===== src/rtl/fetch_unit_pkg.sv =====
// Shared definitions for the instruction fetch stage: reset PC, NOP encoding and FSM states.
package fetch_unit_pkg;

  localparam logic [31:0] BASEADDR_DEF = 32'h0100_0000;
  localparam logic [31:0] NOP_INSN     = 32'h0000_0013;

  typedef enum logic [1:0] {
    IDLE  = 2'd0,
    RUN   = 2'd1,
    DRAIN = 2'd2
  } fetch_state_e;

endpackage


===== src/rtl/fetch_fifo.sv =====
// Synchronous FIFO with flush, occupancy count and a registered head that holds its last
// value once the FIFO empties.
module fetch_fifo #(
  parameter int unsigned       DEPTH = 2,
  parameter int unsigned       WIDTH = 8,
  parameter logic [WIDTH-1:0]  INIT  = '0
) (
  input  logic                       clk,
  input  logic                       rst,
  input  logic                       push,
  input  logic                       pop,
  input  logic                       flush,
  input  logic [WIDTH-1:0]           din,
  output logic [WIDTH-1:0]           head,
  output logic [$clog2(DEPTH+1)-1:0] count
);

  localparam int unsigned PW = (DEPTH > 1) ? $clog2(DEPTH) : 1;
  localparam int unsigned CW = $clog2(DEPTH + 1);

  logic [WIDTH-1:0] mem [DEPTH];
  logic [PW-1:0]    rd_ptr, wr_ptr;
  logic [CW-1:0]    cnt;
  logic [WIDTH-1:0] head_q, head_d;
  logic             do_push, do_pop;

  function automatic logic [PW-1:0] ptr_inc(input logic [PW-1:0] p);
    return (p == PW'(DEPTH - 1)) ? '0 : p + 1'b1;
  endfunction

  assign do_pop  = pop && (cnt != '0);
  assign do_push = push && ((cnt != CW'(DEPTH)) || do_pop);

  // Head tracks the entry that will be at the front after this cycle's push/pop.
  always_comb begin
    head_d = head_q;
    if (!flush) begin
      if (do_pop) begin
        if (cnt > CW'(1))  head_d = mem[ptr_inc(rd_ptr)];
        else if (do_push)  head_d = din;
      end else if ((cnt == '0) && do_push) begin
        head_d = din;
      end
    end
  end

  always_ff @(posedge clk or posedge rst) begin
    if (rst) begin
      rd_ptr <= '0;
      wr_ptr <= '0;
      cnt    <= '0;
      head_q <= INIT;
    end else begin
      head_q <= head_d;
      if (flush) begin
        rd_ptr <= '0;
        wr_ptr <= '0;
        cnt    <= '0;
      end else begin
        if (do_push) wr_ptr <= ptr_inc(wr_ptr);
        if (do_pop)  rd_ptr <= ptr_inc(rd_ptr);
        cnt <= cnt + CW'(do_push) - CW'(do_pop);
      end
    end
  end

  always_ff @(posedge clk) begin
    if (!flush && do_push) mem[wr_ptr] <= din;
  end

  assign head  = head_q;
  assign count = cnt;

endmodule


===== src/rtl/fetch_unit.sv =====
// Instruction fetch stage: PC ownership, credit-limited in-order imem requests, response
// buffering to decode, and redirect handling that drains wrong-path responses.
module fetch_unit
  import fetch_unit_pkg::*;
#(
  parameter int unsigned        AWIDTH   = 32,
  parameter int unsigned        DWIDTH   = 32,
  parameter logic [AWIDTH-1:0]  BASEADDR = AWIDTH'(BASEADDR_DEF),
  parameter int unsigned        DEPTH    = 2
) (
  input  logic              clk,
  input  logic              reset,
  output logic              imem_req_valid_o,
  input  logic              imem_req_ready_i,
  output logic [AWIDTH-1:0] imem_req_addr_o,
  input  logic              imem_rsp_valid_i,
  input  logic [DWIDTH-1:0] imem_rsp_data_i,
  input  logic              ex_brtaken_i,
  input  logic              ex_jump_i,
  input  logic [AWIDTH-1:0] ex_target_i,
  output logic              insn_valid_o,
  input  logic              insn_ready_i,
  output logic [DWIDTH-1:0] insn_o,
  output logic [AWIDTH-1:0] pc_o
);

  localparam int unsigned       CW       = $clog2(DEPTH + 1);
  localparam logic [AWIDTH-1:0] RESET_PC = BASEADDR & ~AWIDTH'(3);

  fetch_state_e state_q, state_d;
  logic [AWIDTH-1:0] pc_q, pc_d;
  logic [CW-1:0]     outst_q, outst_d;
  logic [CW:0]       credit_used;
  logic [CW-1:0]     buf_count, tag_count;
  logic [AWIDTH-1:0] tag_head;
  logic [AWIDTH+DWIDTH-1:0] buf_head;
  logic redirect, req_fire, rsp_ok, handoff, buf_push, tag_push, tag_pop;

  assign redirect     = ex_brtaken_i | ex_jump_i;
  assign insn_valid_o = (buf_count != '0);
  assign handoff      = insn_valid_o & insn_ready_i;

  // A head leaving this cycle frees its slot, which sustains one fetch per cycle
  // against a 1-cycle memory without ever overfilling the buffer.
  assign credit_used = {1'b0, outst_q} + {1'b0, buf_count} - (CW+1)'(handoff);

  assign imem_req_valid_o = (state_q == RUN) && (credit_used < (CW+1)'(DEPTH));
  assign imem_req_addr_o  = pc_q;
  assign req_fire         = imem_req_valid_o & imem_req_ready_i;
  assign rsp_ok           = imem_rsp_valid_i && (outst_q != '0);
  assign outst_d          = outst_q + CW'(req_fire) - CW'(rsp_ok);

  assign tag_push = req_fire && !redirect;
  assign tag_pop  = rsp_ok && (tag_count != '0);
  assign buf_push = tag_pop && !redirect && (state_q == RUN);

  always_comb begin
    state_d = state_q;
    pc_d    = pc_q;
    if (redirect)      pc_d = ex_target_i & ~AWIDTH'(3);
    else if (req_fire) pc_d = pc_q + AWIDTH'(4);
    case (state_q)
      IDLE:    state_d = RUN;
      RUN:     if (redirect && (outst_d != '0)) state_d = DRAIN;
      DRAIN:   if (outst_d == '0) state_d = RUN;
      default: state_d = IDLE;
    endcase
  end

  always_ff @(posedge clk or posedge reset) begin
    if (reset) begin
      state_q <= IDLE;
      pc_q    <= RESET_PC;
      outst_q <= '0;
    end else begin
      state_q <= state_d;
      pc_q    <= pc_d;
      outst_q <= outst_d;
    end
  end

  fetch_fifo #(
    .DEPTH (DEPTH),
    .WIDTH (AWIDTH),
    .INIT  (RESET_PC)
  ) u_tag_q (
    .clk   (clk),
    .rst   (reset),
    .push  (tag_push),
    .pop   (tag_pop),
    .flush (redirect),
    .din   (pc_q),
    .head  (tag_head),
    .count (tag_count)
  );

  fetch_fifo #(
    .DEPTH (DEPTH),
    .WIDTH (AWIDTH + DWIDTH),
    .INIT  ({RESET_PC, DWIDTH'(NOP_INSN)})
  ) u_insn_buf (
    .clk   (clk),
    .rst   (reset),
    .push  (buf_push),
    .pop   (handoff),
    .flush (redirect),
    .din   ({tag_head, imem_rsp_data_i}),
    .head  (buf_head),
    .count (buf_count)
  );

  assign pc_o   = buf_head[AWIDTH+DWIDTH-1:DWIDTH];
  assign insn_o = buf_head[DWIDTH-1:0];

endmodule


===== config.mk =====
export PLATFORM = ihp-sg13g2
export DESIGN_NAME = fetch_unit
export DESIGN_NICKNAME = d
export VERILOG_FILES = /design/src/rtl/fetch_unit_pkg.sv /design/src/rtl/fetch_fifo.sv /design/src/rtl/fetch_unit.sv
export SDC_FILE = /design/constraint.sdc
export NUM_CORES = 1
export LEC_CHECK = 0
export ABC_AREA = 1
export ABC_CLOCK_PERIOD_IN_PS = 3500
export BUFFER_PORTS_ARGS = -buffer_cell sg13g2_buf_1
export CAP_MARGIN = 40
export CORE_MARGIN = 20
export CORE_UTILIZATION = 45
export CTS_CLUSTER_DIAMETER = 100
export DETAILED_ROUTE_END_ITERATION = 8
export GPL_TIMING_DRIVEN = 0
export PLACE_DENSITY = 0.74
export SETUP_SLACK_MARGIN = 0.2
export SLEW_MARGIN = 20
export SYNTH_ARGS = -nofsm -noshare
export SYNTH_HDL_FRONTEND = slang
export SYNTH_SLANG_ARGS = --single-unit

===== constraint.sdc =====
create_clock -name clk -period 3.5 [get_ports clk]
set_input_delay 0 -clock clk [delete_from_list [all_inputs] [get_ports clk]]
set_output_delay 0 -clock clk [all_outputs]
set_load 0.05 [all_outputs]

==> impl_metrics.env, run 1 <==
export IMPL_grt_max_degree=9
export IMPL_core_um2=59110
export IMPL_start_util_pct=45.57
export IMPL_io_buffers=162
export IMPL_drcViolationCount=0
export IMPL_synth_seq_cells=318
export IMPL_fillers=3210
export IMPL_instances_no_fill=2310
export IMPL_cts_root_buf="buf_8"
export IMPL_htreeDepth=3
export IMPL_drt_antenna_violating_nets=0
export IMPL_finalSetupTns_ns=0
export IMPL_hold_slack_ns=0.08367
export IMPL_clock_path_buffers=3
export IMPL_drtIter0Drc=762
export IMPL_critPathMaxFanout=8
export IMPL_rsz0062_at_grt="no"
export IMPL_grt_pass1_wl_um=96890
export IMPL_area_growth_pct=24.45
export IMPL_top_level_ports=169
export IMPL_route_metal4_wl_um=2716
export IMPL_synth_cell_types=28
export IMPL_hold_violations=0
export IMPL_synth_area_leaders="dfrbpq_1 58%, o21ai_1 9.1%, nand2_1 7.3%, a21oi_1 6.4%, inv_1 3.7%"
export IMPL_routed_via_count=13460
export IMPL_max_slew_margin_rel_pct=86.15
export IMPL_slew_violations=0
export IMPL_utilization_pct=56.71
export IMPL_cp_end_kind="flop"
export IMPL_power_mw=10.38
export IMPL_cts_tree="built"
export IMPL_synth_top_area_share_pct=57.85
export IMPL_synth_simple_area_share_pct=15.48
export IMPL_metal3_length_um=28400
export IMPL_cp_arrival_ns=3.21
export IMPL_diodes=0
export IMPL_clock_skew_final_ns=0.01197
export IMPL_synth_mux_area_fraction_pct=0.06738
export IMPL_die_w_um=284.6
export IMPL_post_dp_cell_area_um2=30420
export IMPL_cts_buffers_inserted=49
export IMPL_crit_type="flop to flop"
export IMPL_ir_worst_vdd_mv=18.45
export IMPL_grt_usage_pct=10.19
export IMPL_overflow=0
export IMPL_synth_cells=1712
export IMPL_finalNetCount=2382
export IMPL_pwr_density_cell_nw_per_um2=309.7
export IMPL_stdcell_area_um2=33520
export IMPL_yosys_area_share_xor_xnor_pct=0.1078
export IMPL_syn_area_um2=26930
export IMPL_synthFlopType="dfrbpq_1"
export IMPL_die_area_um2=81020
export IMPL_maxCapViolCount=0
export IMPL_rows=64
export IMPL_tap_cells=0
export IMPL_clk_latency_ns=0.31
export IMPL_status="finished, final reports clean"
export IMPL_yosysMostFrequentCell="dfrbpq_1"
export IMPL_tightest_slew_ns=0.3473
export IMPL_period_needed_ns=3.028
export IMPL_setup_viol=0
export IMPL_fin_crit_sh_pct=86.51
export IMPL_cts_sinks=318
export IMPL_synth_compound_area_share_pct=19.23
export IMPL_crit_required_ns=3.68
export IMPL_syn_area_per_cell_um2=15.73
export IMPL_worst_setup_path_start_kind="flop"
export IMPL_max_freq_mhz=330.3
export IMPL_power_leakage_nw=1780
export IMPL_routed_wl_um=63570
export IMPL_drt_wirelength_per_cell_um=27.52
export IMPL_grt_pass1_vias=13780
export IMPL_vias_per_cell=5.828
export IMPL_yosysWarnings=1
export IMPL_clkTransAtPathRegs_ns=0.03
export IMPL_hold_class="input pin to flop"
export IMPL_preCtsSetupSlack_ns=0.4257
export IMPL_antenna_found_initial=0
export IMPL_synth_area_leader_cell="dfrbpq_1"
export IMPL_drt_metal2_wl_um=32290
export IMPL_dp_hpwl_um=48860
export IMPL_drv_fanout=0
export IMPL_die_height_um=284.6
export IMPL_gp_congestion=0.5396
export IMPL_synth_comb_area_leader="compound AO/OA/AOI/OAI gates"
export IMPL_ys_seq_area_share_pct=57.85
export IMPL_yosys_top_cells_count="318 x dfrbpq_1, 270 x nand2_1, 270 x o21ai_1, 190 x a21oi_1, 185 x inv_1"
export IMPL_dr_pass1_iters=5
export IMPL_final_layout_size_suffix_gt1_share_pct=3.030
export IMPL_placedCellCount=2193
export IMPL_fin_ws_ns=0.4723
[power by group]
group / internal [mW] / total, mW / switching (mW)
Clock: 1.85 / 2.88 / 1.04
Sequential: 5.85 / 6.09 / 0.235
Combinational: 0.517 / 1.41 / 0.894
[cell type report]
type                       instances  area [um^2]  area share (%)
clock inverter                     1        7.258         0.02165
sequential                       318        15580           46.48
tie                              188         1364           4.071
multi-input combinational       1082         9397           28.04
buffer                           123        921.7           2.750
timing repair buffer             362         3201           9.549
clock buffer                      49         2027           6.047
inverter                         187         1022           3.048
[what timing repair did]
action | 4_1_cts | 5_1_grt
setup endpoints to repair | 0 | 3
hold buffers | 63 | 0
setup buffers | 0 | 4
resized for setup | 0 | 0
endpoints found under the hold margin | 126 | 0
[layout by cell type, fill, tap and decap left out, types with 5 or more instances in the layout]
master,n
buf_1,416
dfrbpq_1,318
nand2_1,270
o21ai_1,270
a21oi_1,190
inv_1,185
tiehi,184
nor2_1,109
nand2b_1,95
a22oi_1,85
dlygate4sd3_1,63
buf_16,40
nand3_1,20
buf_8,10
nor3_1,7
nor3_2,6
nor2b_1,5
nand2_2,5
[kinds of logic after synthesis]
logic type / count (synthesis)
buffers and inverters: 310
AOI/OAI and AO/OA: 551
DFF: 318
and+or+nand+nor: 528
other: 2
muxes: 1
xor gates and xnor gates: 2
[final timing paths]
check	start	to	slack, ns	depth (start not counted)
hold reg to reg	state_q[0]$_DFFE_PP0P_	state_q[0]$_DFFE_PP0P_	0.29	1
min in group asynchronous	reset	u_insn_buf.head[31]$_DFFE_PP0P_	0.30	4
setup / recovery	u_insn_buf.count[1]$_DFF_PP0_	imem_req_addr_o[7]$_DFFE_PP0P_	0.47	20
max in group asynchronous	reset	u_insn_buf.head[52]$_DFFE_PP0P_	2.43	7
setup reg to reg	u_insn_buf.count[1]$_DFF_PP0_	imem_req_addr_o[7]$_DFFE_PP0P_	0.47	20
hold / removal	imem_req_ready_i	u_tag_q.wr_ptr$_DFFE_PP0P_	0.08	6
[critical path: stages (launching register included)]
cell and delay [ns]:
dfrbpq_1 0.20, nand2_1 0.04, buf_1 0.26, nor2_1 0.13, a21oi_1 0.18, o21ai_1 0.12, and2_1 0.09, nor3_1 0.14
nand2_1 0.12, buf_1 0.11, buf_1 0.20, inv_1 0.08, buf_1 0.11, buf_1 0.20, nor2_1 0.07, buf_4 0.09
buf_1 0.20, inv_1 0.10, buf_1 0.24, a221oi_1 0.13, a21oi_1 0.08
[flip-flops by register name, indices dropped and copies added, names as in the netlist, 2 cells and up]
register	count
u_insn_buf.head	62
state_q	2
u_tag_q.mem	60
u_tag_q.count	2
u_insn_buf.count	2
u_tag_q.head	30
outst_q	2
imem_req_addr_o	30
u_insn_buf.mem	124
[routing by layer]
layer   up-vias  GRT usage [%]  share of wire (%)
Metal3      373          16.17                 45
Metal4        6         0.3155                4.3
Metal2     6163          25.15                 51
Metal5        -        0.06795               0.25
Metal1     6921              -                  -
No activity file was read; power rests on OpenSTA's default activity.
==> run 2, diff against run 1 <==
--- a/config.mk
+++ b/config.mk
@@ -9,14 +9,14 @@
 export ABC_CLOCK_PERIOD_IN_PS = 3500
 export BUFFER_PORTS_ARGS = -buffer_cell sg13g2_buf_1
 export CAP_MARGIN = 40
-export CORE_MARGIN = 20
 export CORE_UTILIZATION = 45
 export CTS_CLUSTER_DIAMETER = 100
 export DETAILED_ROUTE_END_ITERATION = 8
 export GPL_TIMING_DRIVEN = 0
-export PLACE_DENSITY = 0.74
+export PLACE_DENSITY = 0.73
 export SETUP_SLACK_MARGIN = 0.2
 export SLEW_MARGIN = 20
 export SYNTH_ARGS = -nofsm -noshare
 export SYNTH_HDL_FRONTEND = slang
+export SYNTH_HIERARCHICAL = 1
 export SYNTH_SLANG_ARGS = --single-unit
==> impl_metrics.env, run 2 <==
export IMPL_status="finished, final reports clean"
export IMPL_period_needed_ns=2.988
export IMPL_overflow=0
export IMPL_cts_buffers_inserted=51
export IMPL_cp_slowest_cell="dfrbpq_1"
export IMPL_utilization_pct=57.14
export IMPL_yosysMostFrequentCell="o21ai_1"
export IMPL_synth_simple_area_share_pct=11.32
export IMPL_max_slew_margin_rel_pct=77.55
export IMPL_cts_tree="built"
export IMPL_area_growth_pct=24.62
export IMPL_crit_required_ns=3.68
export IMPL_io_buffers=164
export IMPL_worst_setup_path_start_kind="flop"
export IMPL_synth_comb_area_leader="compound AO/OA/AOI/OAI gates"
export IMPL_grt_use_metal4_pct=0.6082
export IMPL_drcViolationCount=0
export IMPL_crit_chain="inv_1 -> nand2_1 -> and2_1 -> nand2_1 -> o21ai_1 -> a21o_1 -> a22oi_1 -> nor3_2 -> nand2_2 -> nor2_1 -> buf_2 -> buf_2 -> buf_4 -> nand2_2 -> inv_1 -> nand3_1 -> buf_4 -> buf_1 -> buf_4 -> buf_1 -> o21ai_1"
export IMPL_placedCellCount=2270
export IMPL_r2r_start="u_insn_buf/count[0]$_DFF_PP0_"
export IMPL_rows=66
export IMPL_crit_type="flop to flop"
export IMPL_core_um2=63110
export IMPL_yosys_top_cells_count="450 x o21ai_1, 330 x dfrbpq_1, 243 x nand2_1, 241 x inv_1, 178 x a21oi_1"
export IMPL_finalSetupTns_ns=0
export IMPL_synth_area_leader_cell="dfrbpq_1"
export IMPL_cp_end_kind="flop"
export IMPL_tightest_slew_ns=0.5630
export IMPL_drtIter0Drc=844
export IMPL_die_w_um=288.6
export IMPL_cp_endpoint="u_tag_q/mem[0][27]$_DFFE_PP_"
export IMPL_post_cts_repair_setup_buffers=0
export IMPL_synth_top_area_share_pct=55.87
export IMPL_syn_area_um2=28940
export IMPL_power_mw=10.12
export IMPL_synth_cell_types=32
export IMPL_cp_arrival_ns=3.16
export IMPL_grt_usage_pct=10.05
export IMPL_maxCapViolCount=0
export IMPL_setup_viol=0
export IMPL_fillers=3308
export IMPL_htreeDepth=3
export IMPL_grt_max_degree=11
export IMPL_synth_seq_cells=330
export IMPL_ir_worst_vdd_mv=25.99
export IMPL_drt_antenna_violating_nets=0
export IMPL_synth_area_leaders="dfrbpq_1 56%, o21ai_1 14%, nand2_1 6.1%, a21oi_1 5.6%, inv_1 4.5%"
export IMPL_p_int_mw=8.209
export IMPL_regArea_um2=16170
export IMPL_regMostFlops="u_insn_buf/mem"
export IMPL_pwr_density_cell_nw_per_um2=280.7
export IMPL_top_level_ports=169
export IMPL_multi_input_area_um2=9620
export IMPL_hold_violations=0
export IMPL_startpoint="u_insn_buf/count[0]$_DFF_PP0_"
export IMPL_tap_cells=0
export IMPL_finalNetCount=2463
export IMPL_max_freq_mhz=334.6
export IMPL_sw_frac_of_total_pct=18.89
export IMPL_yosys_area_share_xor_xnor_pct=0.9531
export IMPL_p_comb_share_pct=8.2
export IMPL_power_leakage_nw=1926
export IMPL_hold_slack_ns=0.05737
export IMPL_gp_congestion=0.5237
export IMPL_reg2reg_depth=21
export IMPL_yosysWarnings=5
export IMPL_clkTransAtPathRegs_ns=0.03
export IMPL_syn_area_per_cell_um2=16.26
export IMPL_mostFrequentLayoutCell="o21ai_1"
export IMPL_synth_mux_area_fraction_pct=0
export IMPL_die_height_um=288.6
export IMPL_critPathMostFrequentCell="buf_4"
export IMPL_instances_no_fill=2398
export IMPL_synthFlopType="dfrbpq_1"
export IMPL_synth_cells=1780
export IMPL_busiest_layer="Metal2"
export IMPL_final_layout_size_suffix_gt1_share_pct=8.966
export IMPL_slew_violations=0
export IMPL_most_common_layout_cells="450 x o21ai_1, 330 x dfrbpq_1, 325 x buf_1"
export IMPL_use_metal3_pct=15.44
export IMPL_routed_wl_um=65220
export IMPL_grt_use_metal2_pct=25.20
export IMPL_rsz0062_at_grt="no"
export IMPL_clock_skew_final_ns=0.01162
export IMPL_drt_wirelength_per_cell_um=27.20
export IMPL_ys_seq_area_share_pct=55.87
export IMPL_critPathMaxFanout=8
export IMPL_hold_class="input pin to flop"
export IMPL_grt_pass1_wl_um=99660
export IMPL_start_util_pct=45.85
export IMPL_clk_latency_ns=0.33
export IMPL_diodes=0
export IMPL_cts_root_buf="buf_8"
export IMPL_dp_hpwl_um=49950
export IMPL_slowest_delay_ns=0.24
export IMPL_largest_reg_flops=128
export IMPL_vias_per_cell=5.864
export IMPL_r2r_end="u_tag_q/mem[0][27]$_DFFE_PP_"
export IMPL_cts_sinks=330
export IMPL_fin_crit_sh_pct=85.38
export IMPL_worstHoldStart="imem_rsp_valid_i"
export IMPL_grt_pass1_vias=14140
export IMPL_routed_via_count=14060
export IMPL_clock_path_buffers=3
export IMPL_die_area_um2=83280
export IMPL_drv_fanout=0
export IMPL_dr_pass1_iters=4
export IMPL_power_switching_mw=1.912
export IMPL_sequentialPowerShare_pct=58.8
export IMPL_p_clk_share_pct=33.0
export IMPL_antenna_found_initial=0
export IMPL_reg2reg_slack_ns=0.51
export IMPL_synth_compound_area_share_pct=20.93
==> run 2: cell types whose count changed in the layout (fill, tap and decap cells not counted), sizes merged, moves of 21 or more <==
| cell | previous run | this run |
|---|---|---|
| a22oi | 85 | 27 |
| o21ai | 270 | 450 |
| inv | 188 | 249 |
| nor2 | 110 | 59 |
| nand2b | 95 | 6 |
| nand2 | 275 | 296 |
==> run 2: kinds of logic after synthesis <==
logic type      count (synthesis)
compound gates                660
xor+xnor                       19
buf+inv                       363
flops                         330
other cells                     3
simple gates                  405
==> run 2: how the worst min path moves through the flow <==
stage,endpoint,slack (ns),depth (start not counted)
after global routing,outst_q[1]$_DFF_PP0_,0.06,6
after floorplan,imem_req_addr_o[24]$_DFFE_PP1P_,0.08,1
after detailed placement,imem_req_addr_o[24]$_DFFE_PP1P_,0.16,2
final,outst_q[0]$_DFF_PP0_,0.06,6
after CTS,outst_q[0]$_DFF_PP0_,0.03,6
after global placement,imem_req_addr_o[24]$_DFFE_PP1P_,0.15,2
==> run 2: routing by layer <==
metal | part of all wire, % | routed length (um)
Metal3 | 43 | 27940
Metal5 | 0.0077 | 5
Metal4 | 6.0 | 3931
Metal2 | 51 | 33350
==> run 2: final cells by class <==
cell class	instances	area share [%]
buffer	115	4.896
clock buffer	58	6.752
clock inverter	1	0.01509
inverter	248	3.809
multi-input combinational	1084	26.68
sequential	330	44.83
tie	198	3.985
timing repair buffer	364	9.036
==> run 2: timing repair <==
action,CTS,global route
endpoints found under the hold margin,125,0
gates resized for setup,1,4
hold buffers,67,0
setup endpoints to repair,6,73
==> run 2: critical path: cells and delay by family, from the launching register on <==
family / cells / cell delay (ns)
buf+inv: 9 / 1.18
simple gates: 8 / 0.98
compound gates: 4 / 0.44
flops: 1 / 0.24
==> run 2: stage by stage <==
stage / cell area, um^2 / worst slack (ns)
after detailed placement: 32490 / 0.2176
after CTS: 36030 / 0.2529
after global routing: 36060 / 0.2406
after floorplan: 30350 / 0.7541
after global placement: 31540 / 0.9586
final: 36060 / 0.5116
==> run 2: power groups by stage <==
| stage | logic [mW] | clock network, mW | registers [mW] |
|---|---|---|---|
| 2_1_floorplan | 0.472 | 0 | 6.00 |
| 3_3_place_gp | 0.707 | 0 | 6.00 |
| 3_5_place_dp | 0.758 | 0 | 6.01 |
| 4_1_cts | 0.818 | 3.35 | 5.97 |
| 5_1_grt | 0.931 | 3.49 | 6.01 |
| 6_report | 0.830 | 3.34 | 5.96 |
==> run 3, diff against run 2 <==
--- a/config.mk
+++ b/config.mk
@@ -9,6 +9,7 @@
 export ABC_CLOCK_PERIOD_IN_PS = 3500
 export BUFFER_PORTS_ARGS = -buffer_cell sg13g2_buf_1
 export CAP_MARGIN = 40
+export CORE_ASPECT_RATIO = 1.1
 export CORE_UTILIZATION = 45
 export CTS_CLUSTER_DIAMETER = 100
 export DETAILED_ROUTE_END_ITERATION = 8
==> impl_metrics.env, run 3 (synthesized netlist as in run 2, its figures left out) <==
export IMPL_cts_sinks=330
export IMPL_crit_type="flop to flop"
export IMPL_maxCapViolCount=0
export IMPL_clock_path_buffers=3
export IMPL_clock_skew_final_ns=0.008834
export IMPL_power_mw=10.17
export IMPL_top_layer_used="Metal5"
export IMPL_diodes=0
export IMPL_sw_frac_of_total_pct=18.84
export IMPL_grt_pass1_wl_um=98620
export IMPL_power_switching_mw=1.916
export IMPL_routed_via_count=14040
export IMPL_setup_viol=0
export IMPL_overflow=0
export IMPL_max_slew_margin_rel_pct=78.37
export IMPL_drt_antenna_violating_nets=0
export IMPL_most_common_layout_cells="450 x o21ai_1, 330 x dfrbpq_1, 326 x buf_1"
export IMPL_instances_no_fill=2399
export IMPL_die_height_um=301.0
export IMPL_cts_buffers_inserted=52
export IMPL_dr_pass1_iters=5
export IMPL_start_util_pct=45.95
export IMPL_rsz0062_at_grt="no"
export IMPL_crit_chain="nand3_1 -> nor3_2 -> nand4_1 -> nor3_2 -> nand4_1 -> nor3_2 -> nand4_1 -> nor2_1 -> inv_1 -> a21oi_1 -> nor2b_1 -> o21ai_1 -> dlygate4sd3_1"
export IMPL_p_comb_share_pct=8.1
export IMPL_final_layout_size_suffix_gt1_share_pct=9.045
export IMPL_core_um2=62970
export IMPL_p_int_mw=8.252
export IMPL_power_leakage_nw=1923
export IMPL_fin_crit_sh_pct=87.45
export IMPL_cts_tree="built"
export IMPL_route_metal4_wl_um=3925
export IMPL_grt_max_degree=11
export IMPL_drt_wirelength_per_cell_um=26.91
export IMPL_slew_violations=0
export IMPL_sequentialPowerShare_pct=58.6
export IMPL_htreeDepth=3
export IMPL_metal3_length_um=27420
export IMPL_mostFrequentLayoutCell="o21ai_1"
export IMPL_status="finished, final reports clean"
export IMPL_top_level_ports=169
export IMPL_drtIter0Drc=874
export IMPL_ir_worst_vdd_mv=10.80
export IMPL_grt_pass1_vias=14120
export IMPL_finalSetupTns_ns=0
export IMPL_crit_required_ns=3.69
export IMPL_largest_reg_flops=128
export IMPL_die_w_um=276.8
export IMPL_clk_latency_ns=0.32
export IMPL_drt_metal2_wl_um=33170
export IMPL_post_cts_repair_setup_buffers=0
export IMPL_crit_family="simple AND/OR/NAND/NOR gates"
export IMPL_stdcell_area_um2=36100
export IMPL_worst_setup_path_start_kind="flop"
export IMPL_cp_end_kind="flop"
export IMPL_hold_class="input pin to flop"
export IMPL_rows=69
export IMPL_tap_cells=0
export IMPL_post_dp_cell_area_um2=32510
export IMPL_crit_buf_inv=2
export IMPL_vias_per_cell=5.852
export IMPL_slowest_delay_ns=0.40
export IMPL_io_buffers=164
export IMPL_cp_arrival_ns=3.25
export IMPL_regMostFlops="u_insn_buf/mem"
export IMPL_p_clk_share_pct=33.3
export IMPL_routed_wl_um=64560
export IMPL_pwr_density_cell_nw_per_um2=281.7
export IMPL_finalNetCount=2464
export IMPL_placedCellCount=2272
export IMPL_drv_fanout=0
export IMPL_gp_congestion=0.5251
export IMPL_period_needed_ns=3.061
export IMPL_hold_violations=0
export IMPL_die_area_um2=83300
export IMPL_antenna_found_initial=0
export IMPL_dp_hpwl_um=49660
export IMPL_max_freq_mhz=326.7
export IMPL_critPathMaxFanout=8
export IMPL_grt_usage_pct=10.03
export IMPL_clkTransAtPathRegs_ns=0.03
export IMPL_fillers=3278
export IMPL_drcViolationCount=0
export IMPL_area_growth_pct=24.75
export IMPL_cp_slowest_cell="dlygate4sd3_1"
export IMPL_tightest_slew_ns=0.5423
export IMPL_cts_root_buf="buf_8"
==> run 3: changes by cell type in the layout (fill, tap and decap cells not counted), sizes merged <==
cell | previous run | this run
dlygate4sd3 | 67 | 66
buf | 470 | 472
==> run 3: through the flow <==
step | setup WS [ns] | util [%] | hold slack (ns)
finish | 0.4393 | 57.32 | 0.02221
CTS | 0.2384 | 57.29 | 0.01907
global placement | 0.9373 | 50.09 | 0.1501
floorplan | 0.7541 | - | 0.08251
detailed placement | 0.2650 | 51.62 | 0.1697
global route | 0.2036 | 57.32 | 0.01115
==> run 3: worst paths after layout <==
check | start | end | depth (start not counted) | slack (ns)
worst max-delay path | imem_req_addr_o[2]$_DFFE_PP0P_ | imem_req_addr_o[24]$_DFFE_PP1P_ | 13 | 0.44
worst min-delay path | imem_req_ready_i | outst_q[1]$_DFF_PP0_ | 5 | 0.02
worst max register to register | imem_req_addr_o[2]$_DFFE_PP0P_ | imem_req_addr_o[24]$_DFFE_PP1P_ | 13 | 0.44
worst min register to register | u_insn_buf/head[36]$_DFFE_PP0P_ | u_insn_buf/head[36]$_DFFE_PP0P_ | 2 | 0.28
max in group asynchronous | reset | u_insn_buf/head[36]$_DFFE_PP0P_ | 5 | 2.64
min in group asynchronous | reset | imem_req_addr_o[31]$_DFFE_PP0P_ | 3 | 0.16
==> run 3: layout make-up <==
| class | instances | area (um^2) | share of cell area (%) |
|---|---|---|---|
| sequential | 330 | 16170 | 44.79 |
| multi-input combinational | 1084 | 9620 | 26.65 |
| timing repair buffer | 364 | 3244 | 8.987 |
| clock buffer | 59 | 2480 | 6.871 |
| buffer | 115 | 1765 | 4.891 |
| tie | 198 | 1437 | 3.981 |
| inverter | 248 | 1374 | 3.805 |
| clock inverter | 1 | 10.89 | 0.03016 |
==> run 3: power by group through the flow <==
stage          Clock, mW  Combinational, mW  Sequential, mW
2_1_floorplan          0              0.472            6.00
3_3_place_gp           0              0.706            6.00
5_1_grt             3.54              0.919            6.00
3_5_place_dp           0              0.750            6.00
4_1_cts             3.40              0.808            5.97
6_report            3.39              0.823            5.96
==> run 3: metal layers <==
layer   global-route usage, %  vias to the layer above
Metal4                 0.5623                        2
Metal3                  15.07                      464
Metal1                      -                     7157
Metal2                  25.66                     6417
Metal5                      0                        -
==> run 3: worst reg2reg max path: cells and delay by family (launching register included) <==
| family | cells | stage delay, ns |
|---|---|---|
| AOI/OAI and AO/OA | 2 | 0.12 |
| buffers and inverters | 2 | 0.48 |
| and+or+nand+nor | 9 | 2.03 |
| DFF | 1 | 0.30 |
==> run 3: timing repair <==
action	4_1_cts	5_1_grt
endpoints found under the setup margin	0	86
endpoints found under the hold margin	123	0
gates resized for setup	0	4
hold buffers	66	0
